$ cat src/rtl/bsg_link_credit_serializer_tx.sv
// Transmit end of the credit-flow-controlled off-chip link: takes full core
// words on valid/ready, sends them as narrow channel beats, spends one credit per word.
module bsg_link_credit_serializer_tx #(
   parameter int width_p               = 64,
   parameter int channel_width_p       = 16,
   parameter int credit_max_p          = 8,
   parameter int lg_token_decimation_p = 0
) (
   input  logic                               core_clk_i,
   input  logic                               core_reset_n_i,
   input  logic [width_p-1:0]                 core_data_i,
   input  logic                               core_valid_i,
   output logic                               core_ready_o,
   output logic [channel_width_p-1:0]         io_data_o,
   output logic                               io_valid_o,
   input  logic                               token_i,
   output logic [$clog2(credit_max_p+1)-1:0]  credit_count_o,
   output logic                               credit_overflow_o
);

   localparam int beats_lp  = width_p / channel_width_p;
   localparam int beat_w_lp = (beats_lp > 1) ? $clog2(beats_lp) : 1;
   localparam int cnt_w_lp  = $clog2(credit_max_p + 1);

   localparam logic [beat_w_lp-1:0] last_beat_lp  = beat_w_lp'(beats_lp - 1);
   localparam logic [cnt_w_lp:0]    token_amt_lp  = (cnt_w_lp+1)'(2 ** lg_token_decimation_p);
   localparam logic [cnt_w_lp:0]    credit_max_lp = (cnt_w_lp+1)'(credit_max_p);

   localparam logic [0:0] idle_s = 1'b0;
   localparam logic [0:0] send_s = 1'b1;

   logic [0:0]                                state_r;
   logic [beat_w_lp-1:0]                      beat_r;
   logic [beats_lp-1:0][channel_width_p-1:0]  shift_r;
   logic [cnt_w_lp-1:0]                       credit_r;
   logic                                      overflow_r;
   logic                                      last_beat;
   logic                                      accept;
   logic [cnt_w_lp:0]                         credit_sum;

   assign last_beat = (beat_r == last_beat_lp);

   // Ready depends only on registers, so the core never sees a valid->ready loop.
   assign core_ready_o = (credit_r != '0)
                       & ((state_r == idle_s) | ((state_r == send_s) & last_beat));
   assign accept       = core_valid_i & core_ready_o;

   // One bit wider than the counter so an over-return is detectable before saturation.
   assign credit_sum = {1'b0, credit_r}
                     - (cnt_w_lp+1)'(accept)
                     + (token_i ? token_amt_lp : '0);

   always_ff @(posedge core_clk_i or negedge core_reset_n_i) begin
      if (!core_reset_n_i) begin
         state_r    <= idle_s;
         beat_r     <= '0;
         shift_r    <= '0;
         io_valid_o <= 1'b0;
         io_data_o  <= '0;
      end else begin
         io_valid_o <= (state_r == send_s);
         if (state_r == send_s)
            io_data_o <= shift_r[beat_r];

         if (accept) begin
            shift_r <= core_data_i;
            beat_r  <= '0;
            state_r <= send_s;
         end else if (state_r == send_s) begin
            if (last_beat) begin
               state_r <= idle_s;
               beat_r  <= '0;
            end else begin
               beat_r  <= beat_r + 1'b1;
            end
         end
      end
   end

   always_ff @(posedge core_clk_i or negedge core_reset_n_i) begin
      if (!core_reset_n_i) begin
         credit_r   <= cnt_w_lp'(credit_max_p);
         overflow_r <= 1'b0;
      end else if (credit_sum > credit_max_lp) begin
         credit_r   <= cnt_w_lp'(credit_max_p);
         overflow_r <= 1'b1;
      end else begin
         credit_r   <= credit_sum[cnt_w_lp-1:0];
      end
   end

   assign credit_count_o    = credit_r;
   assign credit_overflow_o = overflow_r;

endmodule

$ cat config.mk
export PLATFORM = ihp-sg13g2
export DESIGN_NAME = bsg_link_credit_serializer_tx
export DESIGN_NICKNAME = d
export VERILOG_FILES = /design/src/rtl/bsg_link_credit_serializer_tx.sv
export SDC_FILE = /design/constraint.sdc
export NUM_CORES = 1
export LEC_CHECK = 0
export BUFFER_PORTS_ARGS = -buffer_cell sg13g2_buf_2
export CAP_MARGIN = 20
export CORE_ASPECT_RATIO = 0.6
export CORE_MARGIN = 20
export CORE_UTILIZATION = 48
export CTS_CLUSTER_SIZE = 6
export DETAILED_ROUTE_END_ITERATION = 16
export PLACE_DENSITY_LB_ADDON = 0.05
export SETUP_SLACK_MARGIN = 0.5
export SLEW_MARGIN = 20
export SYNTH_ARGS = -nofsm -noshare
export SYNTH_HDL_FRONTEND = slang
export SYNTH_SLANG_ARGS = --single-unit
$ cat constraint.sdc
create_clock -name core_clk_i -period 1.04 [get_ports core_clk_i]
set_input_delay 0.208 -clock core_clk_i [delete_from_list [all_inputs] [get_ports core_clk_i]]
set_output_delay 0.208 -clock core_clk_i [all_outputs]
set_load 0.005 [all_outputs]
$ cat ihp-sg13g2_excerpts/config.mk
# Excerpt of ihp-sg13g2/config.mk
# A value set with ?= is a default, which the design's own settings replace.
export DONT_USE_CELLS += \
sg13g2_lgcp_1 \
sg13g2_sighold \
sg13g2_slgcp_1 \
sg13g2_dfrbp_2
export IO_PLACER_V ?= Metal2
export IO_PLACER_H ?= Metal3
export MIN_ROUTING_LAYER    ?= Metal2
export MAX_ROUTING_LAYER    ?= Metal5
$ cat ihp-sg13g2_excerpts/tech.lef
# Excerpt of ihp-sg13g2/lef/sg13g2_tech.lef
LAYER Metal2
  TYPE ROUTING ;
  DIRECTION VERTICAL ;
  PITCH 0.48 ;
  WIDTH 0.20 ;
END Metal2
LAYER Metal3
  TYPE ROUTING ;
  DIRECTION HORIZONTAL ;
  PITCH 0.42 ;
  WIDTH 0.20 ;
END Metal3
LAYER Metal4
  TYPE ROUTING ;
  DIRECTION VERTICAL ;
  PITCH 0.48 ;
  WIDTH 0.20 ;
END Metal4
LAYER Metal5
  TYPE ROUTING ;
  DIRECTION HORIZONTAL ;
  PITCH 0.42 ;
  WIDTH 0.20 ;
END Metal5
# Excerpt of ihp-sg13g2/lef/sg13g2_stdcell.lef
SITE CoreSite
  CLASS CORE ;
  SIZE 0.48 BY 3.78 ;
END CoreSite
$ cat ihp-sg13g2_excerpts/setRC.tcl
# Excerpt of ihp-sg13g2/setRC.tcl
# kohm/um and pF/um, for estimates until the routed wires are extracted.
set_layer_rc -layer Metal2 -resistance 2.53519E-03 -capacitance 1.69121E-04
set_layer_rc -layer Metal3 -resistance 1.54329E-03 -capacitance 1.82832E-04
set_layer_rc -layer Metal4 -resistance 6.31424E-04 -capacitance 1.66454E-04
set_layer_rc -layer Metal5 -resistance 6.84051E-04 -capacitance 8.57431E-05
set_wire_rc -signal -resistance 2.07259E-03 -capacitance 1.73072E-04
set_wire_rc -clock -resistance 2.48603E-03 -capacitance 1.44812E-04
$ cat ihp-sg13g2_excerpts/cells.lib
/* Excerpt of the cell library that the flow read, with its values unchanged. It holds, for a
   selection of cell families, the type with the most total area after synthesis (run 1). It also
   covers part of the worst setup path after synthesis (run 1). Delay tables are given for some arcs
   of that path. Of an arc's conditions, only those that set its delay on the path are kept. Further
   tables are examples, with their first few index points only. Other cells, attributes and tables
   are omitted. */
/* ihp-sg13g2/lib/sg13g2_stdcell_typ_1p20V_25C.lib */
library (sg13g2_stdcell_typ_1p20V_25C) {
  delay_model : table_lookup;
  capacitive_load_unit (1,pf);
  leakage_power_unit : "1pW";
  time_unit : "1ns";
  voltage_unit : "1V";
  input_threshold_pct_fall : 50;
  input_threshold_pct_rise : 50;
  nom_temperature : 25;
  nom_voltage : 1.2;
  output_threshold_pct_fall : 50;
  output_threshold_pct_rise : 50;
  slew_lower_threshold_pct_fall : 20;
  slew_lower_threshold_pct_rise : 20;
  slew_upper_threshold_pct_fall : 80;
  slew_upper_threshold_pct_rise : 80;
  operating_conditions (sg13g2_stdcell_typ_1p20V_25C) {
    process : 1;
    temperature : 25;
    voltage : 1.2;
  }
  power_lut_template (POWER_7x7ds1) {
    variable_1 : input_transition_time;
    variable_2 : total_output_net_capacitance;
  }
  lu_table_template (TIMING_DELAY_7x7ds1) {
    variable_1 : input_net_transition;
    variable_2 : total_output_net_capacitance;
  }
  power_lut_template (passive_POWER_7x1ds1) {
    variable_1 : input_transition_time;
  }
  cell (sg13g2_buf_16) {
    area : 45.36;
    cell_leakage_power : 1385.39;
    pin (X) {
      direction : "output";
      function : "A";
      timing () {
        related_pin : "A";
        timing_sense : positive_unate;
        timing_type : combinational;
        cell_rise (TIMING_DELAY_7x7ds1) {
          index_1 ("0.0186, 0.0966, 0.174, 0.3294, 0.6408, 1.263, 2.5074");
          index_2 ("0.001, 0.3744, 0.624, 1.0368, 1.728, 2.88, 4.8");
          values ( \
            "0.0559696, 0.129942, 0.174003, 0.246122, 0.366899, 0.567565, 0.901839", \
            "0.09361, 0.168776, 0.212744, 0.284899, 0.405533, 0.606663, 0.940961", \
            "0.118026, 0.195208, 0.238981, 0.311206, 0.431669, 0.632459, 0.966917", \
            "0.153532, 0.234971, 0.278392, 0.350112, 0.470125, 0.670778, 1.00496", \
            "0.20233, 0.294003, 0.336776, 0.408536, 0.527923, 0.72739, 1.06152", \
            "0.267844, 0.375442, 0.419163, 0.490642, 0.60992, 0.808407, 1.14129", \
            "0.357741, 0.487835, 0.534002, 0.609052, 0.728364, 0.926306, 1.25873" \
          );
        }
      }
    }
    pin (A) {
      direction : "input";
      capacitance : 0.0170499;
    }
  }
  cell (sg13g2_dfrbpq_1) {
    area : 48.9888;
    cell_leakage_power : 510.516;
    pin (Q) {
      direction : "output";
      function : "IQ";
    }
    pin (CLK) {
      direction : "input";
      capacitance : 0.00276968;
      internal_power () {
        rise_power (passive_POWER_7x1ds1) {
          index_1 ("0.0186, 0.0966");
          values ( \
            "0.0110468, 0.0106605" \
          );
        }
      }
    }
    pin (D) {
      direction : "input";
      capacitance : 0.00141962;
    }
    pin (RESET_B) {
      direction : "input";
      capacitance : 0.00508666;
    }
    ff (IQ,IQN) {
      clear : "RESET_B'";
      clocked_on : "CLK";
      next_state : "D";
    }
  }
  cell (sg13g2_mux2_1) {
    area : 18.144;
    cell_leakage_power : 246.339;
    pin (X) {
      direction : "output";
      function : "(!S*A0)+(S*A1)";
      timing () {
        related_pin : "S";
        timing_sense : negative_unate;
        timing_type : combinational;
        when : "(A0 * !A1)";
        cell_fall (TIMING_DELAY_7x7ds1) {
          index_1 ("0.0186, 0.0966, 0.174, 0.3294, 0.6408, 1.263, 2.5074");
          index_2 ("0.001, 0.0234, 0.039, 0.0648, 0.108, 0.18, 0.3");
          values ( \
            "0.138607, 0.204684, 0.240811, 0.299048, 0.395457, 0.555442, 0.821987", \
            "0.171992, 0.237997, 0.274246, 0.332492, 0.428918, 0.58914, 0.855724", \
            "0.193266, 0.259153, 0.295551, 0.353757, 0.450214, 0.610351, 0.876965", \
            "0.223782, 0.289763, 0.326061, 0.384371, 0.480781, 0.640974, 0.90745", \
            "0.268417, 0.334422, 0.370815, 0.429111, 0.525507, 0.685743, 0.952196", \
            "0.330238, 0.396961, 0.433315, 0.491585, 0.588106, 0.748273, 1.01484", \
            "0.412935, 0.481315, 0.517845, 0.576458, 0.672935, 0.833431, 1.0999" \
          );
        }
      }
      internal_power () {
        related_pin : "S";
        rise_power (POWER_7x7ds1) {
          index_1 ("0.0186, 0.0966, 0.174");
          index_2 ("0.001, 0.0234");
          values ( \
            "0.00907677, 0.00945737", \
            "0.00898543, 0.00934673", \
            "0.00895423, 0.00924473" \
          );
        }
      }
    }
    pin (A0) {
      direction : "input";
      capacitance : 0.00278055;
    }
    pin (A1) {
      direction : "input";
      capacitance : 0.00288461;
    }
    pin (S) {
      direction : "input";
      capacitance : 0.00505031;
    }
  }
  cell (sg13g2_nor3_1) {
    area : 9.072;
    pin (Y) {
      direction : "output";
      function : "!(A+B+C)";
      timing () {
        related_pin : "A";
        timing_sense : negative_unate;
        timing_type : combinational;
        cell_rise (TIMING_DELAY_7x7ds1) {
          index_1 ("0.0186, 0.0966, 0.174, 0.3294, 0.6408, 1.263, 2.5074");
          index_2 ("0.001, 0.0234, 0.039, 0.0648, 0.108, 0.18, 0.3");
          values ( \
            "0.0767666, 0.275602, 0.412142, 0.637529, 1.01487, 1.64369, 2.69153", \
            "0.10234, 0.302984, 0.439952, 0.666129, 1.04405, 1.67329, 2.72087", \
            "0.117871, 0.324683, 0.461865, 0.68812, 1.06613, 1.6956, 2.74491", \
            "0.138629, 0.36402, 0.503558, 0.730314, 1.10864, 1.73853, 2.78774", \
            "0.162883, 0.429912, 0.579687, 0.813857, 1.19485, 1.82446, 2.87327", \
            "0.189889, 0.530382, 0.701577, 0.958264, 1.3575, 1.99605, 3.04455", \
            "0.23146, 0.67351, 0.885641, 1.18532, 1.63072, 2.31122, 3.38852" \
          );
        }
      }
    }
    pin (A) {
      direction : "input";
      capacitance : 0.00301098;
    }
    pin (B) {
      direction : "input";
      capacitance : 0.00302226;
    }
    pin (C) {
      direction : "input";
      capacitance : 0.00289876;
    }
  }
}
* Cells and area after synthesis (run 1), for the excerpt's cell types
Instances and area:
- dfrbpq_1 | count 89, total area 4360.0 µm²
- mux2_1 | count 82, total area 1487.8 µm²
- buf_16 | count 4, total area 181.4 µm²
- nor3_1 | count 1, total area 9.1 µm²
- other types (19) | count 68, total area 1170.3 µm²
- total | count 244, total area 7208.6 µm²

* Cell delays on the worst setup path before layout (run 1)
Ideal clock, no wire load.
Start of the path: path kind reg-to-reg, launch clock arrival 0.0000 ns
Arc by arc:
- dfrbpq_1 | arc CLK -> Q, edge in and out rise -> fall, input transition 0.0000 ns, load 0.0245 pF, arc delay 0.2025 ns, arrival at the output 0.2025 ns
- nor3_1 | arc A -> Y, edge in and out fall -> rise, input transition 0.0818 ns, load 0.0086 pF, arc delay 0.1655 ns, arrival at the output 0.3680 ns
- a21o_1 | arc A2 -> X, edge in and out rise -> rise, input transition 0.1502 ns, load 0.0087 pF, arc delay 0.1594 ns, arrival at the output 0.5274 ns
- buf_8 | arc A -> X, edge in and out rise -> rise, input transition 0.0520 ns, load 0.0435 pF, arc delay 0.0888 ns, arrival at the output 0.6161 ns
- buf_16 | arc A -> X, edge in and out rise -> rise, input transition 0.0362 ns, load 0.0877 pF, arc delay 0.0817 ns, arrival at the output 0.6979 ns
- buf_16 | arc A -> X, edge in and out rise -> rise, input transition 0.0362 ns, load 0.0510 pF, arc delay 0.0744 ns, arrival at the output 0.7723 ns
- mux2_1 | arc S -> X, edge in and out rise -> fall, input transition 0.0274 ns, load 0.0014 pF, arc delay 0.1436 ns, arrival at the output 0.9159 ns
End of the path: arrival 0.9159 ns, data required time 0.9183 ns, slack 0.0024 ns

==> results.env, run 1 <==
HIGHEST-SIGNAL-LAYER='Metal4'
WHS_PATH_DEPTH=2
STATUS='complete, but fails checks'
PLACEMENT.IO_BUFFERS=90
WORST-PATH-MAX-FANOUT=2
SYNTH_SIMPLE_GATE_AREA_SHARE_PCT=2.34
SYNTH.MOST_COMMON_CELL='sg13g2_dfrbpq_1'
DRT_PRE_ANTENNA_ITERS=4
FP.DIEAREA_UM2=26700
POST_LAYOUT_WORST_SETUP_MARGIN_NS=-0.0226
FAILED_CHECKS='fanout limit, setup timing'
MAX_FANOUT_VIOLATION_COUNT=1
MAX_CAP_VIOL_COUNT=0
WORST_SLEW_MARGIN_REL_PCT=92.8
FIN_NETS=496
SYNTH.TOP_CELL.AREA_SHARE_PCT=60.5
POSTSYNTHAREAPERCELL_UM2=29.5
REGTOREGSETUPSLACK_NS=-0.01
INITIALDRTVIOLATIONCOUNT=116
VDD_IR_DROP_MAX_V=0.0164
SWITCHINGPOWER_uW=3280
SYNTH_XOR_XNOR_AREA_SHARE_PCT=0.805
GRT_PASS1_VIAS=2932
SYNTH_COMB_AREA_LEADER='multiplexers'
RSZ0062_AT_GRT='yes'
FIN_UTIL_PCT=70.6
POWER_FRAC_COMB_PCT=33.8
DP_SLACK_NS=-0.213
YOSYS_WARNINGS=1
CRITICAL_PATH.REG2REG.ENDPOINT='shift_r[44]'
TAPS=0
CP-START-KIND='flop'
P_SW_SHARE_PCT=19.5
POWER_PER_CELL_AREA_nW_PER_UM2=1660
SYNTHDISTINCTLIBCELLS=23
PLACEABLECOREAREA_UM2=14300
HTREEDEPTH=4
FIN_CELLS=441
FINCLKSKEW_NS=0.00275
FINALMAXSLEWVIOLATIONS=0
NUM_IO_PINS=91
MAXIMUM_CLOCK_FREQUENCY_GHz=0.941
INITIAL_CORE_UTIL_PCT=50.3
SEQ_POWER_SHARE_PCT=45.5
HOLD_CLASS='primary input to flop'
CRIT_PATH_START='credit_count_o[1]'
DR_TOTAL_VIAS=2494
GRT_START_MAX_NET_PINS=17
SYNTH_AREA_UM2=7210
ANT_NETS=0
GRT_TOTAL_OVFL=0
FILLER_CELL_COUNT=598
GLOBALPLACE.CONGESTION=0.521
CP-END-KIND='primary output'
SETUP_VIOLATIONS=22
CRITPATHCAPTURE='core_ready_o'
POWER_LEAKAGE_uW=0.371
SYNTH.YOSYS.SEQ_AREA_SHARE_PCT=60.5
DRIVE_ABOVE_1_SHARE_PCT=38.3
CLOCK_POWER_SHARE_PCT=20.6
WL_METAL4_UM=68
ROUTED_WIRE_LENGTH_PER_INSTANCE_UM=29.0
SETUP.WORST_PATH.CLASS='flop to primary output'
TIGHTEST_SLEW_NS=0.179
CLOCK_TREE_FROM_TRITONCTS='built'
GRT_PASS1_WL_MM=20.1
MAX_ROOT_SINK_BUFFERS=2
DIE_HEIGHT_UM=135
NUM_CTS_BUFFERS=17
ARRIVAL_NS=0.85
PATH_CLK_SLEW_NS=0.03
CRIT-REG2REG-LAUNCH='beat_r[0]'
SYNTH-MAIN-FF-CELL='sg13g2_dfrbpq_1'
ANTENNA_FOUND_INITIAL=0
SYNTH.CELLS.MOST_FREQUENT='sg13g2_dfrbpq_1, sg13g2_mux2_1, sg13g2_mux4_1'
INTERNAL-POWER_uW=13500
ROUTE.METAL3.WL_MM=5.96
REPORT.FINAL.HOLD_VIOL_COUNT=0
FINAL.MIN_CLOCK_PERIOD_NS=1.06
CTSHOLDBUFFERS=0
SYNTH.FF_LATCH_COUNT=89
CLOCK_SINKS=89
SYNTH.AREA.TOP_CELLS='sg13g2_dfrbpq_1, sg13g2_mux2_1, sg13g2_mux4_1'
NUMBER_OF_NETS_PRODUCED_BY_SYNTHESIS=312
SYNTHDOMINANTAREACELLTYPE='sg13g2_dfrbpq_1'
POST-DP-HPWL_MM=9.78
WORST_REG_TO_REG_PATH_CELL_COUNT=7
NETLIST_INSTANCES=244
DRT_DRC_VIOLATIONS_LEFT=0
WL_MM=12.8
GRT.TOTAL_USAGE_PCT=6.76
FLOORPLAN.ROWS=24
TIMING.FINAL.CRIT_SHARE_PCT=102
SYNTH_COMPOUND_AREA_SHARE_PCT=2.11
CLOCKROOTBUFFER='sg13g2_buf_8'
DIE_SPAN_IN_X_UM=198
POST_SYNTH_MUX_AREA_SHARE_PCT=29.1
LAYOUT-AREA-OVERHEAD-VS-SYNTH_PCT=40.4
POST_PLACE_CELLS=373
N_ANTENNA_CELL=0
INSERTION_DELAY_NS=0.29
VIASPERCELL=5.66
REQUIRED_NS=0.83
METAL2WIRELENGTH_MM=6.75
## kinds of logic (layout without fill, tap and decap cells)
kind of cell	count (synthesis)	after routing
xor gates and xnor gates	4	4
DFF	89	89
muxes	98	98
AOI/OAI and AO/OA	15	15
buffers and inverters	19	216
and+or+nand+nor	19	19
## metal layers
metal	vias up	track usage, %
Metal3	11	11.0
Metal5	-	0
Metal1	1373	-
Metal4	0	0
Metal2	1110	16.8
## worst min path at each step
| stage | startpoint | end | slack (ns) |
|---|---|---|---|
| after floorplan | state_r | io_valid_o | 0.23 |
| after global placement | credit_overflow_o | credit_overflow_o | 0.28 |
| after detailed placement | credit_overflow_o | credit_overflow_o | 0.28 |
| after CTS | core_data_i[40] | shift_r[40] | 0.08 |
| after global routing | core_data_i[43] | shift_r[43] | 0.08 |
| final | core_data_i[15] | shift_r[15] | 0.10 |
## layout make-up
cell class / count / area [um^2] / area share [%]
clock buffers: 25 / 807 / 7.98
clock inverters: 7 / 38.1 / 0.377
inverters: 5 / 39.9 / 0.394
multi-input cells: 136 / 2500 / 24.7
flip-flops and latches: 89 / 4380 / 43.3
repair buffers: 179 / 2350 / 23.3
## state kept, by name (all words and copies together), names as in the netlist
signal and cells:
state_r 1, io_data_o 16, shift_r 64, credit_overflow_o 1, credit_count_o 4, io_valid_o 1
beat_r 2
## power groups by stage
stage               clock network (uW)  logic [uW]  registers (uW)
finish                            3460        5670            7640
floorplan                            0        3510            7520
global route                      3640        6070            7780
detailed placement                   0        4290            7690
global placement                     0        4260            7670
CTS                               3520        5410            7670
## critical path, cell delays in order (launching register included)
cell	delay (ns)
sg13g2_dfrbpq_1	0.18
sg13g2_nor3_2	0.13
sg13g2_buf_1	0.10
sg13g2_a22oi_1	0.05
sg13g2_buf_2	0.09
## cell usage in the layout (no fill, tap or decap), drive strengths merged
| cell type | synthesis | final |
|---|---|---|
| and2 | 3 | 3 |
| a22oi | 1 | 1 |
| nand4 | 2 | 2 |
| nand3 | 3 | 3 |
| and3 | 1 | 1 |
| nand2b | 3 | 3 |
| mux2 | 82 | 82 |
| buf | 14 | 204 |
| o21ai | 7 | 7 |
| nor2 | 3 | 3 |
| inv | 5 | 12 |
| nor3 | 1 | 1 |
| dfrbpq | 89 | 89 |
| mux4 | 16 | 16 |
| nand2 | 3 | 3 |
| a21o | 4 | 4 |
| a21oi | 3 | 3 |
| xnor2 | 3 | 3 |
| xor2 | 1 | 1 |
## timing repair
action	4_1_cts	5_1_grt
pin swaps	7	3
gates resized for setup	67	12
setup buffers	22	14
setup endpoints to repair	111	111
## through the flow
step	instance area (um^2)	total power (uW)	hold slack (ns)	TNS [ns]
floorplan	7300	11000	0.231	0
global route	10100	17500	0.0834	-3.87
CTS	9900	16600	0.0838	-0.166
global placement	8280	11900	0.277	-0.128
finish	10100	16800	0.105	-0.126
detailed placement	8280	12000	0.277	-2.00
(Power assumes the default switching activity.)
==> run 2: changes to the inputs <==
--- a/config.mk
+++ b/config.mk
@@ -5,11 +5,12 @@
 export SDC_FILE = /design/constraint.sdc
 export NUM_CORES = 1
 export LEC_CHECK = 0
+export ABC_AREA = 1
 export BUFFER_PORTS_ARGS = -buffer_cell sg13g2_buf_2
 export CAP_MARGIN = 20
 export CORE_ASPECT_RATIO = 0.6
-export CORE_MARGIN = 20
-export CORE_UTILIZATION = 48
+export CORE_MARGIN = 24
+export CORE_UTILIZATION = 35
 export CTS_CLUSTER_SIZE = 6
 export DETAILED_ROUTE_END_ITERATION = 16
 export PLACE_DENSITY_LB_ADDON = 0.05
==> run 2 against run 1 <==
  * The run still ends with fanout limit, setup timing unresolved
  * Critical path depth increased by 8
  * Global-route usage decreased by 0.95 points
  * Register-to-register slack got worse by 0.22 ns
  * Cell count increased by 30%
  * Design area increased by 5.0%
  * Wire length increased by 26%
  * First-iteration DRC count increased by 35%
  * Count of clock-buffer cells in the layout unchanged
  * Clock skew increased by 0.0026 ns
  * Area after synthesis decreased by 0.55%
  * Non-clock buffer count increased by 28
  * Largest cell class unchanged
==> results.env, run 2 <==
LAYOUT-AREA-OVERHEAD-VS-SYNTH_PCT=48.2  # was 40.4%
PATH_CLK_SLEW_NS=0.03  # about the same
VDD_IR_DROP_MAX_V=0.0197  # was 0.0164 V
MAX_CAP_VIOL_COUNT=0  # unchanged
REQUIRED_NS=1.21  # was 0.83 ns
NUMBER_OF_NETS_PRODUCED_BY_SYNTHESIS=419  # was 312
POST-DP-HPWL_MM=12.2  # was 9.78 mm
FINALMAXSLEWVIOLATIONS=0  # unchanged
CP-END-KIND='flop'  # was primary output
GRT_PASS1_WL_MM=24.4  # was 20.1 mm
WORSTPATHCELLLIST='nand2_2, nand2_2, nand4_1, buf_2, xnor2_1, nand2_2, buf_1, buf_1, buf_1, buf_1, nand2_1, a21oi_2'  # was nor3_2, buf_1, a22oi_1, buf_2
FLOORPLAN.ROWS=28  # was 24
FILLER_CELL_COUNT=1044  # was 598
FIN_NETS=627  # was 496
LARGEST_REGISTER='shift_r'  # unchanged
USE_METAL3_PCT=9.97  # was 11.0%
SYNTH.MOST_COMMON_CELL='sg13g2_dfrbpq_1'  # unchanged
TIGHTEST_SLEW_NS=0.228  # was 0.179 ns
CP-START-KIND='flop'  # unchanged
POWER_PER_CELL_AREA_nW_PER_UM2=1640  # was 1660 nW/um^2
FIN_SETUP_TNS_NS=-9.56  # was -0.126 ns
SYNTHDISTINCTLIBCELLS=22  # was 23
ANT_NETS=0  # unchanged
MAX_FANOUT_VIOLATION_COUNT=1  # unchanged
ROUTED_WIRE_LENGTH_PER_INSTANCE_UM=28.1  # was 29.0 um
TAPS=0  # unchanged
YOSYS_WARNINGS=1  # unchanged
SYNTH.FF_LATCH_COUNT=89  # unchanged
CRITICAL_PATH.REG2REG.ENDPOINT='credit_count_o[1]'  # was shift_r[44]
CLOCKROOTBUFFER='sg13g2_buf_8'  # unchanged
WORST_SLEW_MARGIN_REL_PCT=90.9  # was 92.8%
NUM_IO_PINS=91  # unchanged
SYNTH-MAIN-FF-CELL='sg13g2_dfrbpq_1'  # unchanged
DR_TOTAL_VIAS=3190  # was 2,494
MIN-DELAY-START='core_data_i[16]'  # was core_data_i[15]
CRIT_PATH_TOP_DELAY_CELL='sg13g2_dfrbpq_2'  # was sg13g2_dfrbpq_1
WL_MM=16.1  # was 12.8 mm
NUM_CTS_BUFFERS=17  # unchanged
CTSHOLDBUFFERS=0  # unchanged
REPORT.FINAL.HOLD_VIOL_COUNT=0  # unchanged
POWER_LEAKAGE_uW=0.654  # was 0.371 uW
INITIAL_CORE_UTIL_PCT=36.7  # was 50.3%
POSTSYNTHAREAPERCELL_UM2=20.4  # was 29.5 um^2
GRT_PASS1_VIAS=3623  # was 2,932
USE_METAL2_PCT=13.6  # was 16.8%
DETAILED_PLACE.AREA_UM2=8590  # was 8280 um^2
FAILED_CHECKS='fanout limit, setup timing'  # unchanged
DRIVE_ABOVE_1_SHARE_PCT=38.8  # was 38.3%
HOLD_CLASS='primary input to flop'  # unchanged
SYNTH.TOP_CELL.AREA_SHARE_PCT=60.8  # was 60.5%
CRIT_PATH_FREQUENT_CELL='sg13g2_buf_1'
CRIT_FAMILY='buffers and inverters'  # unchanged
GR-USAGE-METAL4_PCT=0  # unchanged
LAYOUT_COMMONEST_CELL='sg13g2_buf_2'  # unchanged
DIE_HEIGHT_UM=159  # was 135 um
SYNTH_AREA_UM2=7170  # was 7210 um^2
DP_SLACK_NS=-0.265  # was -0.213 ns
HTREEDEPTH=4  # unchanged
LARGEST_REGISTER_FF_COUNT=64  # unchanged
DRT_DRC_VIOLATIONS_LEFT=0  # unchanged
TIMING.FINAL.CRIT_SHARE_PCT=122  # was 102%
NETLIST_INSTANCES=351  # was 244
GLOBALPLACE.CONGESTION=0.511  # was 0.521
FINAL.MIN_CLOCK_PERIOD_NS=1.27  # was 1.06 ns
GRT.TOTAL_USAGE_PCT=5.81  # was 6.76%
GRT_MOST_USED_LAYER='Metal2'  # unchanged
WORST_REG_TO_REG_PATH_CELL_COUNT=12  # was 7
ANTENNA_FOUND_INITIAL=0  # unchanged
GRT_TOTAL_OVFL=0  # unchanged
CLOCK_TREE_FROM_TRITONCTS='built'  # unchanged
CRIT-REG2REG-LAUNCH='beat_r[1]'  # was beat_r[0]
GRT_START_MAX_NET_PINS=17  # unchanged
HIGHEST_COUNT_CELLS_IN_THE_LAYOUT_IGNORING_FILL_AND_TAPS='sg13g2_buf_2, sg13g2_buf_1, sg13g2_dfrbpq_1, sg13g2_mux2_1, sg13g2_inv_1'  # was sg13g2_buf_2, sg13g2_mux2_1, sg13g2_dfrbpq_1, sg13g2_buf_1, sg13g2_buf_16
RSZ0062_AT_GRT='yes'  # unchanged
POST_LAYOUT_WORST_SETUP_MARGIN_NS=-0.229  # was -0.0226 ns
SYNTHDOMINANTAREACELLTYPE='sg13g2_dfrbpq_1'  # unchanged
FP.DIEAREA_UM2=37000  # was 26,700 um^2
SYNTH.AREA.TOP_CELLS='sg13g2_dfrbpq_1, sg13g2_mux2_1, sg13g2_a21oi_1'  # was sg13g2_dfrbpq_1, sg13g2_mux2_1, sg13g2_mux4_1
SETUP_VIOLATIONS=71  # was 22
DRT_PRE_ANTENNA_ITERS=4  # unchanged
SYNTH.YOSYS.SEQ_AREA_SHARE_PCT=60.8  # was 60.5%
CRIT_PATH_MAX_INCR_DELAY_NS=0.19  # was 0.18 ns
VIASPERCELL=5.58  # was 5.66
FINCLKSKEW_NS=0.00539  # was 0.00275 ns
PLACEABLECOREAREA_UM2=19500  # was 14,300 um^2
DIE_SPAN_IN_X_UM=233  # was 198 um
CLOCK_SINKS=89  # unchanged
N_ANTENNA_CELL=0  # unchanged
INITIALDRTVIOLATIONCOUNT=157  # was 116
ARRIVAL_NS=1.44  # was 0.85 ns
INSERTION_DELAY_NS=0.29  # about the same
PLACEMENT.IO_BUFFERS=90  # unchanged
WORST-PATH-MAX-FANOUT=4  # was 2
STDCELL_AREA_UM2=10600  # was 10,100 um^2
SYNTH.CELLS.MOST_FREQUENT='sg13g2_dfrbpq_1, sg13g2_mux2_1, sg13g2_inv_1'  # was sg13g2_dfrbpq_1, sg13g2_mux2_1, sg13g2_mux4_1
SETUP.WORST_PATH.CLASS='flop to flop'  # was flop to primary output
STATUS='complete, but fails checks'  # unchanged
MAXIMUM_CLOCK_FREQUENCY_GHz=0.788  # was 0.941 GHz
MAX_ROOT_SINK_BUFFERS=2  # unchanged
WHS_PATH_DEPTH=3  # was 2
REGTOREGSETUPSLACK_NS=-0.23  # was -0.01 ns
CRITICAL_PATH.N_BUFFERS_INVERTERS=5  # was 2
WHS_ENDPOINT='shift_r[16]'  # was shift_r[15]
[run 2: worst min-delay path: stages]
cell,delay (ns)
sg13g2_buf_2,0.06
sg13g2_nor2_2,0.05
sg13g2_a21oi_1,0.03
[run 2: how the worst max path moves through the flow]
stage,endpoint,startpoint,depth (start not counted)
floorplan,credit_overflow_o,beat_r[0],11
global placement,credit_overflow_o,credit_count_o[0],11
detailed placement,credit_overflow_o,credit_count_o[3],13
CTS,credit_count_o[1],beat_r[1],12
global route,credit_overflow_o,beat_r[1],13
finish,credit_count_o[1],beat_r[1],12
[run 2: kinds of logic (layout without fill, tap and decap cells)]
family	after synthesis	in the layout	share of synthesized area (%)
AOI/OAI and AO/OA	58	58	8.72
buffers and inverters	59	280	5.24
DFF	89	89	60.8
and+or+nand+nor	83	83	9.77
xor gates and xnor gates	5	5	1.01
muxes	57	57	14.4
[run 2: power by group]
group          total (uW)  switching (uW)  internal (uW)
logic                6350            2490           3860
registers            7620             565           7060
clock network        3490            1090           2410
[run 2: what timing repair did]
action                                  CTS  global route
setup buffers                            26             9
pin swaps                                27            25
endpoints found under the hold margin     0             0
gates resized for setup                  97            43
endpoints found under the setup margin  112           111
[run 2: final cells by class]
type | count | area [um^2] | area share [%]
repair buffers | 207 | 2590 | 24.3
flip-flops and latches | 89 | 4390 | 41.3
inverters | 41 | 243 | 2.29
multi-input cells | 203 | 2560 | 24.1
clock inverters | 7 | 38.1 | 0.359
clock buffers | 25 | 807 | 7.60
[run 2: routing by layer]
layer / vias up / wire length (um)
Metal5: - / 0
Metal4: 0 / 87
Metal3: 18 / 7240
Metal2: 1465 / 8730
Metal1: 1707 / -
[run 2: stage by stage]
stage / total power (uW) / utilization [%] / cells / hold slack, ns
floorplan: 10700 / - / 351 / 0.212
global placement: 12100 / 44.1 / 505 / 0.279
detailed placement: 12100 / 44.1 / 505 / 0.280
CTS: 17000 / 52.7 / 563 / 0.0635
global route: 18400 / 54.5 / 572 / 0.0630
finish: 17500 / 54.5 / 572 / 0.0884
==> run 3: changes to the inputs <==
--- a/config.mk
+++ b/config.mk
@@ -5,7 +5,6 @@
 export SDC_FILE = /design/constraint.sdc
 export NUM_CORES = 1
 export LEC_CHECK = 0
-export ABC_AREA = 1
 export BUFFER_PORTS_ARGS = -buffer_cell sg13g2_buf_2
 export CAP_MARGIN = 20
 export CORE_ASPECT_RATIO = 0.6
==> run 3 against run 2 <==
  * The run still ends with fanout limit, setup timing unresolved
  * Global-route usage down 0.66 points
  * Clock skew down 0.0015 ns
  * Cell count down 23%
  * Largest power group unchanged
  * Wire length down 12%
  * Die area up 0.42%
  * Critical path depth down 4
==> results.env, run 3 (synthesis results as in run 1) <==
CRIT-REG2REG-LAUNCH='beat_r[0]'  # was beat_r[1]
POST_LAYOUT_WORST_SETUP_MARGIN_NS=-0.0636  # was -0.229 ns
CRIT_PATH_TOP_DELAY_CELL='sg13g2_dfrbpq_2'  # unchanged
TIMING.FINAL.CRIT_SHARE_PCT=106  # was 122%
FINALMAXSLEWVIOLATIONS=0  # unchanged
STATUS='complete, but fails checks'  # unchanged
WORST_SLEW_MARGIN_REL_PCT=91.2  # was 90.9%
CP-START-KIND='flop'  # unchanged
NUM_IO_PINS=91  # unchanged
POWER_LEAKAGE_uW=0.688  # was 0.654 uW
ANT_NETS=0  # unchanged
CTSHOLDBUFFERS=0  # unchanged
FIN_CELLS=442  # was 572
POST-DP-HPWL_MM=10.6  # was 12.2 mm
FINALHOLDWORSTSLACK_NS=0.106  # was 0.0884 ns
LARGEST_REGISTER_FF_COUNT=64  # unchanged
LAYOUT-AREA-OVERHEAD-VS-SYNTH_PCT=42.2  # was 48.2%
FAILED_CHECKS='fanout limit, setup timing'  # unchanged
CLOCK_TREE_FROM_TRITONCTS='built'  # unchanged
REGTOREGSETUPSLACK_NS=-0.06  # was -0.23 ns
DP_SLACK_NS=-0.266  # was -0.265 ns
PLACEMENT.IO_BUFFERS=90  # unchanged
DR_TOTAL_VIAS=2517  # was 3,190
GRT_START_MAX_NET_PINS=17  # unchanged
TIGHTEST_SLEW_NS=0.222  # was 0.228 ns
HIGHEST_COUNT_CELLS_IN_THE_LAYOUT_IGNORING_FILL_AND_TAPS='sg13g2_buf_2, sg13g2_mux2_1, sg13g2_dfrbpq_1, sg13g2_buf_1'  # was sg13g2_buf_2, sg13g2_buf_1, sg13g2_dfrbpq_1, sg13g2_mux2_1, sg13g2_inv_1
HTREEDEPTH=4  # unchanged
DIE_SPAN_IN_X_UM=233  # about the same
ROUTE.METAL3.WL_MM=6.61  # was 7.24 mm
INITIALDRTVIOLATIONCOUNT=73  # was 157
FLOORPLAN.ROWS=28  # unchanged
MAXIMUM_CLOCK_FREQUENCY_GHz=0.906  # was 0.788 GHz
PATH_CLK_SLEW_NS=0.03  # about the same
CRIT_PATH_START='beat_r[0]'  # was beat_r[1]
POST_PLACE_CELLS=370  # was 505
FINCLKSKEW_NS=0.00391  # was 0.00539 ns
WORST-PATH-MAX-FANOUT=2  # was 4
TAPS=0  # unchanged
FIN_SETUP_TNS_NS=-0.969  # was -9.56 ns
INITIAL_CORE_UTIL_PCT=36.9  # was 36.7%
VIASPERCELL=5.69  # was 5.58
CRITPATHCAPTURE='credit_count_o[0]'  # was credit_count_o[1]
FIN_NETS=505  # was 627
LAYOUT_COMMONEST_CELL='sg13g2_buf_2'  # unchanged
METAL2WIRELENGTH_MM=7.43  # was 8.73 mm
DRIVE_ABOVE_1_SHARE_PCT=41.6  # was 38.8%
FP.DIEAREA_UM2=37100  # was 37,000 um^2
GRT_TOTAL_OVFL=0  # unchanged
VDD_IR_DROP_MAX_V=0.0583  # was 0.0197 V
CP-END-KIND='flop'  # unchanged
SETUP.WORST_PATH.CLASS='flop to flop'  # unchanged
GRT_PASS1_WL_MM=21.1  # was 24.4 mm
DIE_HEIGHT_UM=159  # about the same
N_ANTENNA_CELL=0  # unchanged
CRITICAL_PATH.REG2REG.ENDPOINT='credit_count_o[0]'  # was credit_count_o[1]
CLOCK_SINKS=89  # unchanged
INSERTION_DELAY_NS=0.29  # about the same
ROUTED_WIRE_LENGTH_PER_INSTANCE_UM=31.9  # was 28.1 um
WORSTPATHCELLLIST='and2_1, o21ai_1, buf_1, buf_1, buf_2, mux2_1, xnor2_1, o21ai_1'  # was nand2_2, nand2_2, nand4_1, buf_2, xnor2_1, nand2_2, buf_1, buf_1, buf_1, buf_1, nand2_1, a21oi_2
HOLD_CLASS='primary input to flop'  # unchanged
WORST_REG_TO_REG_PATH_CELL_COUNT=8  # was 12
DRT_PRE_ANTENNA_ITERS=4  # unchanged
GRT.TOTAL_USAGE_PCT=5.14  # was 5.81%
ANTENNA_FOUND_INITIAL=0  # unchanged
POWER_PER_CELL_AREA_nW_PER_UM2=1660  # was 1640 nW/um^2
MAX_CAP_VIOL_COUNT=0  # unchanged
MAX_ROOT_SINK_BUFFERS=2  # unchanged
CLOCKROOTBUFFER='sg13g2_buf_8'  # unchanged
GRT_PASS1_VIAS=2870  # was 3,623
GLOBALPLACE.CONGESTION=0.511  # unchanged
REQUIRED_NS=1.20  # was 1.21 ns
REPORT.FINAL.HOLD_VIOL_COUNT=0  # unchanged
WL_MM=14.1  # was 16.1 mm
RSZ0062_AT_GRT='yes'  # unchanged
FIN_UTIL_PCT=52.4  # was 54.5%
WL_METAL4_UM=72  # was 87 um
CRIT_PATH_MAX_INCR_DELAY_NS=0.19  # about the same
DRT_DRC_VIOLATIONS_LEFT=0  # unchanged
NUM_CTS_BUFFERS=17  # unchanged
FINAL.MIN_CLOCK_PERIOD_NS=1.10  # was 1.27 ns
SETUP_VIOLATIONS=62  # was 71
PLACEABLECOREAREA_UM2=19600  # was 19,500 um^2
ARRIVAL_NS=1.27  # was 1.44 ns
LARGEST_REGISTER='shift_r'  # unchanged
MAX_FANOUT_VIOLATION_COUNT=1  # unchanged
run 3: cell count changes in the layout (fill, tap and decap cells not counted), moves of 12 or more:
| cell | before | now |
|---|---|---|
| sg13g2_buf_1 | 72 | 44 |
| sg13g2_a22oi_1 | 17 | 1 |
| sg13g2_mux2_1 | 57 | 82 |
| sg13g2_a221oi_1 | 12 | 0 |
| sg13g2_mux4_1 | 0 | 16 |
| sg13g2_a21oi_1 | 19 | 1 |
| sg13g2_nor2_2 | 14 | 0 |
| sg13g2_nand2_2 | 14 | 1 |
| sg13g2_inv_1 | 41 | 11 |
run 3: how the worst min path moves through the flow:
stage / start / endpoint / slack [ns] / cells after the start
after floorplan: state_r / io_valid_o / 0.23 / 0
after global placement: credit_overflow_o / credit_overflow_o / 0.28 / 1
after detailed placement: credit_overflow_o / credit_overflow_o / 0.28 / 1
after CTS: core_data_i[28] / shift_r[28] / 0.09 / 2
after global routing: core_data_i[10] / shift_r[10] / 0.07 / 2
final: core_data_i[10] / shift_r[10] / 0.11 / 2
run 3: layout make-up:
class                           instances  area (um^2)
Fill cell                            1015         9310
Sequential cell                        89         4390
Timing Repair Buffer                  188         2530
Multi-Input combinational cell        136         2500
Clock buffer                           17          749
Inverter                                5         39.9
Clock inverter                          7         38.1
run 3: per-stage QoR:
stage               power, uW  cell area, um^2
CTS                     16600             9890
detailed placement      12000             8260
global route            17900            10200
floorplan               11000             7300
finish                  17000            10200
global placement        12000             8250
run 3: repair_timing:
item / CTS / global route
pin swaps: 8 / 2
gates resized for setup: 77 / 28
endpoints found under the setup margin: 112 / 111
setup buffers: 32 / 16
run 3: metal layers:
metal	share of wire, %	GRT usage [%]
Metal2	53	12.0
Metal3	47	8.84
Metal4	0.51	0
Metal5	0	0
run 3: critical path, delay by kind of cell (launching register included):
family	cells	cell delay, ns
buffers and inverters	3	0.23
AOI/OAI and AO/OA	2	0.21
DFF	1	0.19
muxes	1	0.16
xor gates and xnor gates	1	0.10
and+or+nand+nor	1	0.09
run 3: power by group:
group	switching (uW)	internal (uW)
clock	1060	2320
sequential	603	7100
combinational	1690	4270
total	3350	13700
